### src/rtl/obstacle_scheduler_pkg.sv
// Shared lane-game definitions: lane codes, screen geometry and scheduler state encoding.
package obstacle_scheduler_pkg;

  typedef enum logic [1:0] {
    LANE_LEFT  = 2'd0,
    LANE_MID   = 2'd1,
    LANE_RIGHT = 2'd2
  } lane_t;

  localparam int unsigned SCREEN_W     = 640;
  localparam int unsigned SCREEN_H     = 480;
  localparam int unsigned OBST_H       = 80;
  localparam int unsigned Y_LIMIT_DEF  = SCREEN_H + OBST_H;
  localparam int unsigned LANE_CX_LEFT  = SCREEN_W / 6;
  localparam int unsigned LANE_CX_MID   = SCREEN_W / 2;
  localparam int unsigned LANE_CX_RIGHT = (SCREEN_W * 5) / 6;

  typedef enum logic [1:0] {
    ST_IDLE,
    ST_MOVE,
    ST_RETIRE,
    ST_SPAWN
  } state_t;

  function automatic lane_t lane_first(input logic [7:0] r);
    return (r[1:0] == 2'd3) ? LANE_LEFT : lane_t'(r[1:0]);
  endfunction

  // Offset of 1 or 2 modulo 3 can never land on l0, so one lane always stays open.
  function automatic lane_t lane_second(input lane_t l0, input logic r2);
    logic [2:0] s;
    s = 3'(l0) + 3'd1 + 3'(r2);
    if (s >= 3'd3) s = s - 3'd3;
    return lane_t'(s[1:0]);
  endfunction

endpackage

### src/rtl/obstacle_scheduler_if.sv
// Control inputs and per-slot obstacle outputs between game FSM, scheduler and draw logic.
interface obstacle_scheduler_if #(parameter int unsigned NUM_SLOTS = 4);
  logic                     tick;
  logic                     run;
  logic                     clear;
  logic [7:0]               rnd;
  logic [NUM_SLOTS*10-1:0]  slot_y;
  logic [NUM_SLOTS*2-1:0]   slot_lane;
  logic [NUM_SLOTS-1:0]     slot_active;
  logic [15:0]              score;
  logic [3:0]               step;
  logic                     frame_done;

  modport master (
    output tick, run, clear, rnd,
    input  slot_y, slot_lane, slot_active, score, step, frame_done
  );

  modport slave (
    input  tick, run, clear, rnd,
    output slot_y, slot_lane, slot_active, score, step, frame_done
  );
endinterface

### src/rtl/obstacle_scheduler_free_slot_finder.sv
// Priority encoder returning the lowest and next-lowest inactive slot indices.
module obstacle_scheduler_free_slot_finder #(
  parameter int unsigned NUM_SLOTS = 4
) (
  input  logic [NUM_SLOTS-1:0] slot_active,
  output logic [2:0]           first_idx,
  output logic                 first_valid,
  output logic [2:0]           second_idx,
  output logic                 second_valid
);

  always_comb begin
    first_idx    = '0;
    first_valid  = 1'b0;
    second_idx   = '0;
    second_valid = 1'b0;
    for (int unsigned i = 0; i < NUM_SLOTS; i++) begin
      if (!slot_active[i]) begin
        if (!first_valid) begin
          first_valid = 1'b1;
          first_idx   = 3'(i);
        end else if (!second_valid) begin
          second_valid = 1'b1;
          second_idx   = 3'(i);
        end
      end
    end
  end

endmodule

### src/rtl/obstacle_scheduler.sv
// Obstacle slot scheduler: per-tick move, retire/score, and spaced spawning of obstacle rows.
module obstacle_scheduler
  import obstacle_scheduler_pkg::*;
#(
  parameter int unsigned NUM_SLOTS  = 4,
  parameter int unsigned STEP_INIT  = 4,
  parameter int unsigned STEP_MAX   = 8,
  parameter int unsigned SPAWN_GAP  = 160,
  parameter int unsigned Y_LIMIT    = 560,
  parameter int unsigned RAMP_SHIFT = 4
) (
  input logic                 clk,
  input logic                 reset,
  obstacle_scheduler_if.slave io
);

  state_t           state, state_nx;
  logic [9:0]       y_q    [NUM_SLOTS];
  logic [1:0]       lane_q [NUM_SLOTS];
  logic [NUM_SLOTS-1:0] active_q;
  logic [15:0]      score_q;
  logic [3:0]       step_q;
  logic [9:0]       gap_q;
  logic             frame_q;

  logic [2:0] first_idx, second_idx;
  logic       first_valid, second_valid;

  obstacle_scheduler_free_slot_finder #(.NUM_SLOTS(NUM_SLOTS)) u_finder (
    .slot_active  (active_q),
    .first_idx    (first_idx),
    .first_valid  (first_valid),
    .second_idx   (second_idx),
    .second_valid (second_valid)
  );

  always_ff @(posedge clk) begin
    if (reset || io.clear) state <= ST_IDLE;
    else                   state <= state_nx;
  end

  // Once past IDLE the sequence always completes; run only gates the start.
  always_comb begin
    state_nx = state;
    case (state)
      ST_IDLE:   if (io.tick && io.run) state_nx = ST_MOVE;
      ST_MOVE:   state_nx = ST_RETIRE;
      ST_RETIRE: state_nx = ST_SPAWN;
      ST_SPAWN:  state_nx = ST_IDLE;
      default:   state_nx = ST_IDLE;
    endcase
  end

  logic [NUM_SLOTS-1:0] retire_mask;
  logic [3:0]           retire_cnt;
  logic [16:0]          score_sum;
  logic [15:0]          score_new;
  logic                 ramp;
  logic [10:0]          gap_sum;
  logic [9:0]           gap_move;
  logic                 do_spawn, do_second;
  lane_t                lane0, lane1;

  always_comb begin
    retire_cnt = '0;
    for (int unsigned i = 0; i < NUM_SLOTS; i++) begin
      retire_mask[i] = active_q[i] && (y_q[i] >= 10'(Y_LIMIT));
      retire_cnt     = retire_cnt + 4'(retire_mask[i]);
    end
    score_sum = {1'b0, score_q} + 17'(retire_cnt);
    score_new = score_sum[16] ? '1 : score_sum[15:0];
    ramp      = (score_new >> RAMP_SHIFT) != (score_q >> RAMP_SHIFT);
    gap_sum   = {1'b0, gap_q} + 11'(step_q);
    gap_move  = gap_sum[10] ? '1 : gap_sum[9:0];
    do_spawn  = (gap_q >= 10'(SPAWN_GAP)) && first_valid;
    do_second = do_spawn && io.rnd[7] && second_valid;
    lane0     = lane_first(io.rnd);
    lane1     = lane_second(lane0, io.rnd[2]);
  end

  always_ff @(posedge clk) begin
    if (reset || io.clear) begin
      for (int unsigned i = 0; i < NUM_SLOTS; i++) begin
        y_q[i]    <= '0;
        lane_q[i] <= '0;
      end
      active_q <= '0;
      score_q  <= '0;
      step_q   <= 4'(STEP_INIT);
      gap_q    <= 10'(SPAWN_GAP);
      frame_q  <= 1'b0;
    end else begin
      frame_q <= (state == ST_RETIRE);
      case (state)
        ST_MOVE: begin
          for (int unsigned i = 0; i < NUM_SLOTS; i++)
            if (active_q[i]) y_q[i] <= y_q[i] + 10'(step_q);
          gap_q <= gap_move;
        end
        ST_RETIRE: begin
          for (int unsigned i = 0; i < NUM_SLOTS; i++) begin
            if (retire_mask[i]) begin
              active_q[i] <= 1'b0;
              y_q[i]      <= '0;
            end
          end
          score_q <= score_new;
          if (ramp && (step_q < 4'(STEP_MAX))) step_q <= step_q + 4'd1;
        end
        ST_SPAWN: begin
          for (int unsigned i = 0; i < NUM_SLOTS; i++) begin
            if (do_spawn && (first_idx == 3'(i))) begin
              active_q[i] <= 1'b1;
              y_q[i]      <= '0;
              lane_q[i]   <= lane0;
            end
            if (do_second && (second_idx == 3'(i))) begin
              active_q[i] <= 1'b1;
              y_q[i]      <= '0;
              lane_q[i]   <= lane1;
            end
          end
          if (do_spawn) gap_q <= '0;
        end
        default: ;
      endcase
    end
  end

  always_comb begin
    for (int unsigned i = 0; i < NUM_SLOTS; i++) begin
      io.slot_y[10*i +: 10]  = y_q[i];
      io.slot_lane[2*i +: 2] = lane_q[i];
    end
  end

  assign io.slot_active = active_q;
  assign io.score       = score_q;
  assign io.step        = step_q;
  assign io.frame_done  = frame_q;

endmodule

### src/flat_wrapper.sv
// flat-port wrapper written by rule: the top's interface ports become plain ports
module obstacle_scheduler_flat import obstacle_scheduler_pkg::*;
#(
  parameter int unsigned NUM_SLOTS  = 4,
  parameter int unsigned STEP_INIT  = 4,
  parameter int unsigned STEP_MAX   = 8,
  parameter int unsigned SPAWN_GAP  = 160,
  parameter int unsigned Y_LIMIT    = 560,
  parameter int unsigned RAMP_SHIFT = 4
)
  (clk, reset, io_tick, io_run, io_clear, io_rnd, io_slot_y, io_slot_lane, io_slot_active, io_score, io_step, io_frame_done);
  obstacle_scheduler_if #(.NUM_SLOTS(NUM_SLOTS)) io_i ();
  input logic clk;
  input logic reset;
  input wire logic [$bits(io_i.tick)-1:0] io_tick;
  input wire logic [$bits(io_i.run)-1:0] io_run;
  input wire logic [$bits(io_i.clear)-1:0] io_clear;
  input wire logic [$bits(io_i.rnd)-1:0] io_rnd;
  output wire logic [$bits(io_i.slot_y)-1:0] io_slot_y;
  output wire logic [$bits(io_i.slot_lane)-1:0] io_slot_lane;
  output wire logic [$bits(io_i.slot_active)-1:0] io_slot_active;
  output wire logic [$bits(io_i.score)-1:0] io_score;
  output wire logic [$bits(io_i.step)-1:0] io_step;
  output wire logic [$bits(io_i.frame_done)-1:0] io_frame_done;
  assign io_i.tick = io_tick;
  assign io_i.run = io_run;
  assign io_i.clear = io_clear;
  assign io_i.rnd = io_rnd;
  assign io_slot_y = io_i.slot_y;
  assign io_slot_lane = io_i.slot_lane;
  assign io_slot_active = io_i.slot_active;
  assign io_score = io_i.score;
  assign io_step = io_i.step;
  assign io_frame_done = io_i.frame_done;
  obstacle_scheduler #(.NUM_SLOTS(NUM_SLOTS), .STEP_INIT(STEP_INIT), .STEP_MAX(STEP_MAX), .SPAWN_GAP(SPAWN_GAP), .Y_LIMIT(Y_LIMIT), .RAMP_SHIFT(RAMP_SHIFT)) u_core (.clk(clk), .reset(reset), .io(io_i));
endmodule
### config.mk
export PLATFORM = asap7
export DESIGN_NAME = obstacle_scheduler_flat
export DESIGN_NICKNAME = d
export VERILOG_FILES = /design/src/rtl/obstacle_scheduler_pkg.sv /design/src/rtl/obstacle_scheduler_if.sv /design/src/rtl/obstacle_scheduler_free_slot_finder.sv /design/src/rtl/obstacle_scheduler.sv /design/src/flat_wrapper.sv
export SDC_FILE = /design/constraint.sdc
export NUM_CORES = 1
export LEC_CHECK = 0
export BUFFER_PORTS_ARGS = -buffer_cell BUFx2_ASAP7_75t_R
export CORE_MARGIN = 3
export CORE_UTILIZATION = 58
export CORNER = TC
export DETAILED_ROUTE_END_ITERATION = 6
export PLACE_DENSITY = 0.82
export SYNTH_ARGS = -nofsm -noshare
export SYNTH_HDL_FRONTEND = slang
export SYNTH_SLANG_ARGS = --single-unit
### constraint.sdc
# times in ps, capacitances in fF
create_clock -name clk -period 707 [get_ports clk]
set_clock_uncertainty 20 [all_clocks]
set_input_delay 70.7 -clock clk [delete_from_list [all_inputs] [get_ports clk]]
set_output_delay 70.7 -clock clk [all_outputs]
set_load 3 [all_outputs]
==> impl_metrics.py, run 1 <==
metrics = {
    "route": {
        "wl_m2_um": 578,
        "ant_nets": 0,
        "route.m4.wl_um": 266,
        "drt_wl_total_um": 1650,
        "viasPerCell": 7.34,
        "vias": 5494,
        "top_layer_used": "M5",
        "drt-pass1-iter-count": 4,
        "routedWlPerCell_um": 2.20,
        "drc": 0,
        "route.m3.wl_um": 762,
        "dr.first_iter.drc_count": 175,
    },
    "setup_path": {
        "crit_arrival_ps": 631,
        "crit_type": "reg -> reg",
        "critPathCaptureType": "flip-flop",
        "crit_required_ps": 740,
        "cp_max_fo": 11,
        "startpoint_type": "flip-flop",
    },
    "final_layout": {
        "area_delta_synth_final_pct": 11.0,
        "drive_gt1_share_pct": 30.9,
        "final_common_cell": "INVx1",
        "fin_util_pct": 66.9,
        "antenna_cells": 0,
        "final_nets": 694,
        "final_cell_mix": "INVx1, DFFHQNx1, BUFx2",
        "fin_cells": 749,
    },
    "timing": {
        "maxSlewViolCount": 0,
        "period_minus_slack_ps": 598,
        "fin_setup_tns_ps": 0,
        "worst_pin_slew_ps": 144,
        "setup_viol": 0,
        "max-slew-margin-rel_pct": 55.0,
        "fmax_mhz": 1670,
        "hold_viol": 0,
        "timing.final.crit_share_pct": 84.5,
        "rsz0062_at_grt": "false",
    },
    "synthesis": {
        "synth_comb_area_leader": "simple AND/OR/NAND/NOR gates",
        "ys_ff_latch": 85,
        "ys_seq_area_share_pct": 34.2,
        "synth_ff_type": "DFFHQNx1",
        "synth-compound-area-share_pct": 22.3,
        "syn_area_sq_um": 72.4,
        "synth_adder_area_share_pct": 5.15,
        "synth_nets": 627,
        "synth-simple-area-share_pct": 25.5,
        "async_flop_share_pct": 0,
        "synth_cell_types": 38,
        "avgSynthCellArea_sq_um": 0.121,
        "postSynthCellCount": 597,
        "yosysWarnings": 1,
        "synthXorXnorAreaFrac_pct": 3.34,
    },
    "pwr": {
        "p_clk_share_pct": 38.0,
        "power_frac_seq_pct": 57.0,
        "vdd_ir_drop_max_uv": 1940,
        "switching_share_pct": 24.1,
        "p_leak_nw": 80.6,
        "p_sw_mw": 0.0604,
        "finalPower_mw": 0.250,
        "p_int_mw": 0.190,
        "comb_power_share_pct": 5.1,
        "power.density_mw_per_mm2": 3110,
    },
    "cts": {
        "clockRootBuffer": "BUFx4",
        "postCtsSetupBuffers": 0,
        "clock_sinks": 85,
        "cts_resized": 0,
        "cts_buffers": 9,
        "htree_levels": 3,
        "cts_tree": "done",
        "clock_path_buffers": 2,
        "clk_latency_ps": 66,
        "clk_pin_slew_ps": 27,
        "cts-hold-fix-buffers": 0,
    },
    "die": {
        "start_util_pct": 60.3,
        "pin_count": 86,
        "fp.dieH_um": 17.2,
        "die_area_sq_um": 295,
        "dieWidth_um": 17.2,
        "rows": 40,
        "core_area_sq_um": 120,
    },
    "grt": {
        "grt_max_degree": 31,
        "grt_pass1_vias": 5013,
        "grtUsageTotal_pct": 6.58,
        "grt_first_pass_wirelength_um": 2560,
        "grt_overflow_total": 0,
    },
    "placement": {
        "routabilityCongestion": 0.562,
        "dp_hpwl_um": 1270,
        "io_buffers": 81,
        "dp.cells": 733,
    },
    "status": {
        "status": "finished, final reports clean",
    },
    "job": {
        "maxCapViolCount": 0,
    },
    "hold_path": {
        "hold_path.class": "in -> reg",
    },
}
[worst max-delay path: stages (launching register included)]
cell and delay, ps:
DFFHQNx1 87, OR2x2 35, AO21x1 29, INVx1 20, FAx1 116, INVx1 44
OR4x1 25, AND4x1 43, MAJx2 40, AO21x1 61, OR2x2 39, AO32x1 23
[cells in the mapped netlist, drive strengths merged (4+ instances only)]
cell    count  area, sq um
AND2       21         1.84
AND3       33         2.89
AO21       45         3.95
AO32       10         1.17
AOI21      10         1.17
BUF        27         2.29
DFFHQN     85         24.8
FA         17         3.47
INV       103         4.53
NAND2      29         2.54
NOR2       21         1.84
OA21       30         3.06
OA211      11         1.28
OAI21      25         2.92
OAI22       4        0.583
OR2        24         2.19
OR3        46         4.02
OR4        16         1.63
XNOR2      12         1.94
[cell type report]
type | instances | area, sq um
timing repair buffer | 83 | 6.08
inverter | 103 | 4.53
clock inverter | 4 | 0.321
clock buffer | 12 | 1.53
multi-input combinational | 382 | 40.8
tap | 80 | 2.33
sequential | 85 | 24.8
fill | 636 | 39.7
[metrics by stage]
| stage | cell area (sq um) | setup slack, ps | hold WS (ps) |
|---|---|---|---|
| after global placement | 78.5 | 126 | 31.4 |
| after detailed placement | 78.5 | 113 | 31.7 |
| after global routing | 80.4 | 86.3 | 15.4 |
| after floorplan | 72.4 | 171 | 30.2 |
| after CTS | 80.4 | 113 | 16.0 |
| final | 80.4 | 109 | 17.6 |
[cell families after synthesis]
| group | Yosys count |
|---|---|
| compound gates | 146 |
| flops | 85 |
| xor+xnor | 15 |
| fa+ha+maj | 19 |
| simple gates | 202 |
| buf+inv | 130 |
[power groups by stage]
stage	logic, mW	clock network (mW)	registers [mW]
after floorplan	0.0105	0	0.149
after global placement	0.0123	0	0.149
after detailed placement	0.0125	0	0.149
after CTS	0.0126	0.0957	0.143
after global routing	0.0132	0.100	0.143
final	0.0126	0.0950	0.143
[routing by layer]
layer,vias up,track usage [%]
M7,-,0
M5,0,1.64
M1,2098,-
M3,414,12.4
M2,2930,14.5
M4,52,3.55
M6,0,0
[worst paths after layout]
path / from / end / slack, ps / cells past startpoint
setup / recovery: u_core.io.slot_active[0]$_SDFFE_PP0P_ / u_core.io.score[10]$_SDFFE_PP0P_ / 109 / 11
hold / removal: io_run / u_core.state[0]$_SDFFE_PP0P_ / 18 / 3
setup reg to reg: u_core.io.slot_active[0]$_SDFFE_PP0P_ / u_core.io.score[10]$_SDFFE_PP0P_ / 109 / 11
hold reg to reg: u_core.gap_q[3]$_SDFFE_PP0P_ / u_core.gap_q[3]$_SDFFE_PP0P_ / 32 / 1
[flip-flops by register name, summed over array words and instances, names as in the netlist]
register / count
u_core.y_q: 40
u_core.io.score: 16
u_core.gap_q: 10
u_core.lane_q: 8
u_core.io.slot_active: 4
u_core.io.step: 4
u_core.state: 2
u_core.io.frame_done: 1
Note: power is estimated with default switching activity, not from simulation.
==> run 2, diff against run 1 <==
- ABC_AREA: default -> 1
- clock period: 707 -> 575 ps (I/O delays scaled with it)
==> impl_metrics.py, run 2 <==
metrics = {
    "status": {
        "status": "finished, final reports clean",
    },
    "pwr": {
        "p_sw_mw": 0.0693,
        "power_frac_seq_pct": 58.8,
        "switching_share_pct": 23.2,
        "power.density_mw_per_mm2": 3530,
        "comb_power_share_pct": 5.8,
        "p_int_mw": 0.229,
        "vdd_ir_drop_max_uv": 1400,
        "p_leak_nw": 81.7,
        "p_clk_share_pct": 35.3,
        "finalPower_mw": 0.298,
    },
    "timing": {
        "timing.final.crit_share_pct": 90.5,
        "hold_viol": 0,
        "setup_viol": 0,
        "fmax_mhz": 1920,
        "max-slew-margin-rel_pct": 60.1,
        "period_minus_slack_ps": 521,
        "maxSlewViolCount": 0,
        "rsz0062_at_grt": "false",
        "timing.final.ws_setup_ps": 54.4,
        "worst_pin_slew_ps": 128,
        "hold_slack_ps": 5.64,
        "fin_setup_tns_ps": 0,
    },
    "die": {
        "start_util_pct": 59.9,
        "rows": 41,
        "fp.dieH_um": 17.4,
        "pin_count": 86,
        "dieWidth_um": 17.4,
        "die_area_sq_um": 302,
        "core_area_sq_um": 126,
    },
    "grt": {
        "grt_overflow_total": 0,
        "grt_max_degree": 34,
        "grt_pass1_vias": 5175,
        "grtUsageTotal_pct": 6.56,
        "grt_first_pass_wirelength_um": 2580,
    },
    "synthesis": {
        "synthXorXnorAreaFrac_pct": 2.79,
        "synth_adder_area_share_pct": 4.62,
        "async_flop_share_pct": 0,
        "synth_comb_area_leader": "simple AND/OR/NAND/NOR gates",
        "synthTopCellsByArea": "DFFHQNx1, INVx1, NAND2x1",
        "synth_nets": 662,
        "yosysTopAreaCellShare_pct": 33.0,
        "synth_cell_types": 39,
        "ys_seq_area_share_pct": 33.0,
        "syn_area_sq_um": 75.2,
        "synth_most_common_cell": "INVx1",
        "ys_top_cells_by_count": "INVx1, DFFHQNx1, NAND2x1",
        "synth_ff_type": "DFFHQNx1",
        "post-synth-top-area-cell": "DFFHQNx1",
        "avgSynthCellArea_sq_um": 0.119,
        "yosysWarnings": 1,
        "synth-simple-area-share_pct": 26.9,
        "synth-compound-area-share_pct": 22.5,
        "ys_ff_latch": 85,
        "postSynthCellCount": 632,
    },
    "final_layout": {
        "antenna_cells": 0,
        "largest_register_ffs": 40,
        "n_fill_cell": 671,
        "drive_gt1_share_pct": 28.7,
        "area_delta_synth_final_pct": 12.4,
        "final_cell_mix": "INVx1, BUFx2, DFFHQNx1",
        "fin_util_pct": 67.3,
        "final_nets": 747,
        "final_common_cell": "INVx1",
        "fin_cells": 803,
        "design_area_sq_um": 84.5,
        "largest_register": "u_core.y_q",
    },
    "route": {
        "ant_nets": 0,
        "routedWlPerCell_um": 2.05,
        "vias": 5533,
        "dr.first_iter.drc_count": 149,
        "drt_wl_total_um": 1650,
        "drt-pass1-iter-count": 4,
        "viasPerCell": 6.89,
        "drc": 0,
    },
    "cts": {
        "clock_sinks": 85,
        "clockRootBuffer": "BUFx4",
        "cts_buffers": 9,
        "cts_tree": "done",
        "clk_latency_ps": 65,
        "htree_levels": 3,
        "cts_resized": 0,
        "clk_pin_slew_ps": 25,
        "clock_path_buffers": 2,
    },
    "placement": {
        "io_buffers": 81,
        "post-place-ws_ps": 18.7,
        "dp.cells": 785,
        "dp_hpwl_um": 1320,
        "routabilityCongestion": 0.548,
        "placed_cell_area_sq_um": 82.6,
    },
    "hold_path": {
        "hold_path.class": "in -> reg",
        "whs_path_depth": 3,
    },
    "setup_path": {
        "crit_type": "reg -> reg",
        "reg2reg_depth": 16,
        "crit_arrival_ps": 554,
        "critPathCaptureType": "flip-flop",
        "cp_max_fo": 7,
        "startpoint_type": "flip-flop",
        "crit_required_ps": 609,
    },
    "job": {
        "maxCapViolCount": 0,
    },
}
run 2: layout make-up:
cell class,instances,area [sq um],share of cell area (%)
inverter,135,6.08,7.20
sequential,85,24.8,29.3
clock buffer,15,1.62,1.92
tap,82,2.39,2.83
multi-input combinational,394,42.7,50.6
timing repair buffer,92,6.84,8.10
run 2: timing repair:
item                                   4_1_cts  5_1_grt
hold buffers                                 2        0
endpoints found under the hold margin        2        0
setup buffers                                0        1
setup endpoints to repair                    0        8
run 2: routing by layer:
| metal | track usage, % | share of wire [%] | up-vias | routed length (um) |
|---|---|---|---|---|
| M4 | 3.11 | 13 | 52 | 219 |
| M3 | 13.0 | 48 | 345 | 789 |
| M6 | 0 | 0 | 0 | 0 |
| M7 | 0 | 0 | - | 0 |
| M5 | 1.94 | 3.3 | 0 | 54 |
| M2 | 13.8 | 35 | 2955 | 581 |
| M1 | - | - | 2181 | - |
run 2: worst max-delay path, stage by stage (launching register included):
cell,delay (ps)
DFFHQNx1,63
INVx1,21
OR3x1,20
AO21x1,17
AND3x1,36
FAx1,50
BUFx3,28
INVx1,14
NAND2x1,21
NOR2x1,22
OAI21x1,23
NAND3x1,15
AOI21x1,40
NAND2x2,32
AND3x4,43
AO21x2,30
NOR2x2,9
run 2: power groups by stage:
| stage | Clock, mW | Sequential (mW) | Combinational [mW] |
|---|---|---|---|
| final | 0.105 | 0.176 | 0.0175 |
| after global routing | 0.112 | 0.176 | 0.0183 |
| after CTS | 0.107 | 0.176 | 0.0175 |
| after detailed placement | 0 | 0.183 | 0.0171 |
| after global placement | 0 | 0.183 | 0.0168 |
| after floorplan | 0 | 0.183 | 0.0139 |
run 2: kinds of logic after synthesis:
| kind of cell | Yosys count |
|---|---|
| buffers and inverters | 153 |
| flip-flops | 85 |
| XOR/XNOR | 13 |
| adder cells (fa/ha/maj) | 17 |
| AO/OA/AOI/OAI | 152 |
| AND/OR/NAND/NOR | 212 |
run 2: final timing paths:
check,startpoint,slack [ps],end
worst max register to register,u_core.y_q[0][38]$_SDFFE_PP0P_,54,u_core.io.step[1]$_SDFFE_PP0P_
worst min register to register,u_core.lane_q[0][3]$_SDFFCE_PN0P_,32,u_core.lane_q[0][3]$_SDFFCE_PN0P_
worst min-delay path,io_run,6,u_core.state[0]$_SDFFE_PP0P_
worst max-delay path,u_core.y_q[0][38]$_SDFFE_PP0P_,54,u_core.io.step[1]$_SDFFE_PP0P_
==> run 3, diff against run 2 <==
- PLACE_DENSITY: 0.82 -> 0.79
==> impl_metrics.py, run 3 (synthesis gave the netlist of run 2 again) <==
metrics = {
    "hold_path": {
        "hold_path.class": "in -> reg",
    },
    "pwr": {
        "switching_share_pct": 23.0,
        "p_int_mw": 0.241,
        "p_clk_share_pct": 38.3,
        "p_sw_mw": 0.0720,
        "comb_power_share_pct": 5.6,
        "vdd_ir_drop_max_uv": 1520,
        "power.density_mw_per_mm2": 3690,
        "power_frac_seq_pct": 56.1,
        "p_leak_nw": 82.2,
    },
    "final_layout": {
        "area_delta_synth_final_pct": 12.8,
        "final_common_cell": "INVx1",
        "largest_register": "u_core.y_q",
        "fin_cells": 804,
        "fin_util_pct": 67.5,
        "design_area_sq_um": 84.8,
        "largest_register_ffs": 40,
        "antenna_cells": 0,
        "n_fill_cell": 659,
        "final_nets": 747,
        "final_cell_mix": "INVx1, DFFHQNx1, BUFx2",
        "drive_gt1_share_pct": 28.8,
    },
    "route": {
        "route.m4.wl_um": 189,
        "drt-pass1-iter-count": 4,
        "dr.first_iter.drc_count": 125,
        "drt_wl_total_um": 1630,
        "viasPerCell": 6.95,
        "wl_m2_um": 587,
        "route.m3.wl_um": 794,
        "ant_nets": 0,
        "routedWlPerCell_um": 2.03,
        "vias": 5584,
        "drc": 0,
    },
    "placement": {
        "routabilityCongestion": 0.528,
        "dp_hpwl_um": 1320,
        "placed_cell_area_sq_um": 82.5,
        "dp.cells": 784,
        "io_buffers": 81,
    },
    "setup_path": {
        "crit_required_ps": 609,
        "critPathCaptureType": "flip-flop",
        "crit_arrival_ps": 552,
        "startpoint_type": "flip-flop",
        "crit_type": "reg -> reg",
        "cp_max_fo": 7,
    },
    "grt": {
        "grt_pass1_vias": 5250,
        "grt_overflow_total": 0,
        "grt_first_pass_wirelength_um": 2600,
        "grtUsageTotal_pct": 6.56,
        "grt_max_degree": 26,
    },
    "die": {
        "start_util_pct": 59.9,
        "rows": 41,
        "dieWidth_um": 17.4,
        "pin_count": 86,
        "die_area_sq_um": 302,
        "core_area_sq_um": 126,
        "fp.dieH_um": 17.4,
    },
    "cts": {
        "clock_path_buffers": 2,
        "clockRootBuffer": "BUFx4",
        "cts_resized": 0,
        "htree_levels": 3,
        "clk_latency_ps": 66,
        "clk_pin_slew_ps": 25,
        "cts_tree": "done",
        "clock_sinks": 85,
        "cts_buffers": 9,
    },
    "timing": {
        "rsz0062_at_grt": "false",
        "worst_pin_slew_ps": 127,
        "hold_viol": 0,
        "fmax_mhz": 1930,
        "timing.final.crit_share_pct": 90.1,
        "fin_setup_tns_ps": 0,
        "hold_slack_ps": 4.78,
        "setup_viol": 0,
        "max-slew-margin-rel_pct": 60.3,
        "maxSlewViolCount": 0,
        "period_minus_slack_ps": 518,
    },
    "status": {
        "status": "finished, final reports clean",
    },
    "job": {
        "maxCapViolCount": 0,
    },
}
## run 3: cell types whose count changed in the layout (fill, tap and decap cells not counted)
cell and delta:
INVx3 +1, BUFx3 -1, BUFx2 -1, BUFx10 +2
## run 3: worst paths after layout
kind                                          start                           endpoint  slack, ps  depth (start not counted)
hold / removal                              io_tick       u_core.state[0]$_SDFFE_PP0P_          5                          3
hold reg to reg   u_core.lane_q[0][2]$_SDFFCE_PN0P_  u_core.lane_q[0][2]$_SDFFCE_PN0P_         31                          1
setup / recovery     u_core.y_q[0][38]$_SDFFE_PP0P_     u_core.io.step[1]$_SDFFE_PP0P_         57                         16
setup reg to reg     u_core.y_q[0][38]$_SDFFE_PP0P_     u_core.io.step[1]$_SDFFE_PP0P_         57                         16
## run 3: layout make-up
cell class / instances / area (sq um) / share of cell area (%)
multi-input cells: 394 / 42.7 / 50.4
flip-flops and latches: 85 / 24.8 / 29.2
repair buffers: 92 / 6.82 / 8.05
inverters: 135 / 6.08 / 7.17
well taps: 82 / 2.39 / 2.82
clock buffers: 15 / 1.88 / 2.22
clock inverters: 1 / 0.0729 / 0.0860
## run 3: power by group through the flow
stage,clock (mW),combinational [mW],sequential (mW)
final,0.120,0.0174,0.176
after global routing,0.126,0.0183,0.176
after CTS,0.121,0.0174,0.176
after detailed placement,0,0.0171,0.183
after global placement,0,0.0169,0.183
after floorplan,0,0.0139,0.183
## run 3: timing repair
item                                   CTS  global route
setup buffers                            0             1
hold buffers                             2             1
endpoints found under the hold margin    2             1
setup endpoints to repair                0             7
## run 3: per-layer routing
layer / vias to the layer above / part of all wire (%) / global-route usage, %
M1: 2181 / - / -
M2: 3015 / 36 / 13.7
M3: 331 / 49 / 13.4
M4: 57 / 12 / 2.78
M5: 0 / 3.6 / 2.01
M6: 0 / 0 / 0
M7: - / 0 / 0
## run 3: per-stage QoR
stage | setup slack (ps) | power (mW)
floorplan | 46.8 | 0.197
global placement | 30.6 | 0.200
detailed placement | 20.7 | 0.200
CTS | 19.1 | 0.314
global route | 38.6 | 0.320
finish | 57.1 | 0.313
## run 3: critical path, cell delays in order (launching register included)
cell	delay, ps
DFFHQNx1	64
INVx1	19
OR3x1	31
AO21x1	24
AND3x1	25
FAx1	54
BUFx3	28
NOR2x1	27
NAND2x2	16
OAI21x1	9
AND2x2	26
INVx1	11
AOI21x1	38
NAND2x2	32
AND3x4	43
AO21x2	29
NOR2x2	9
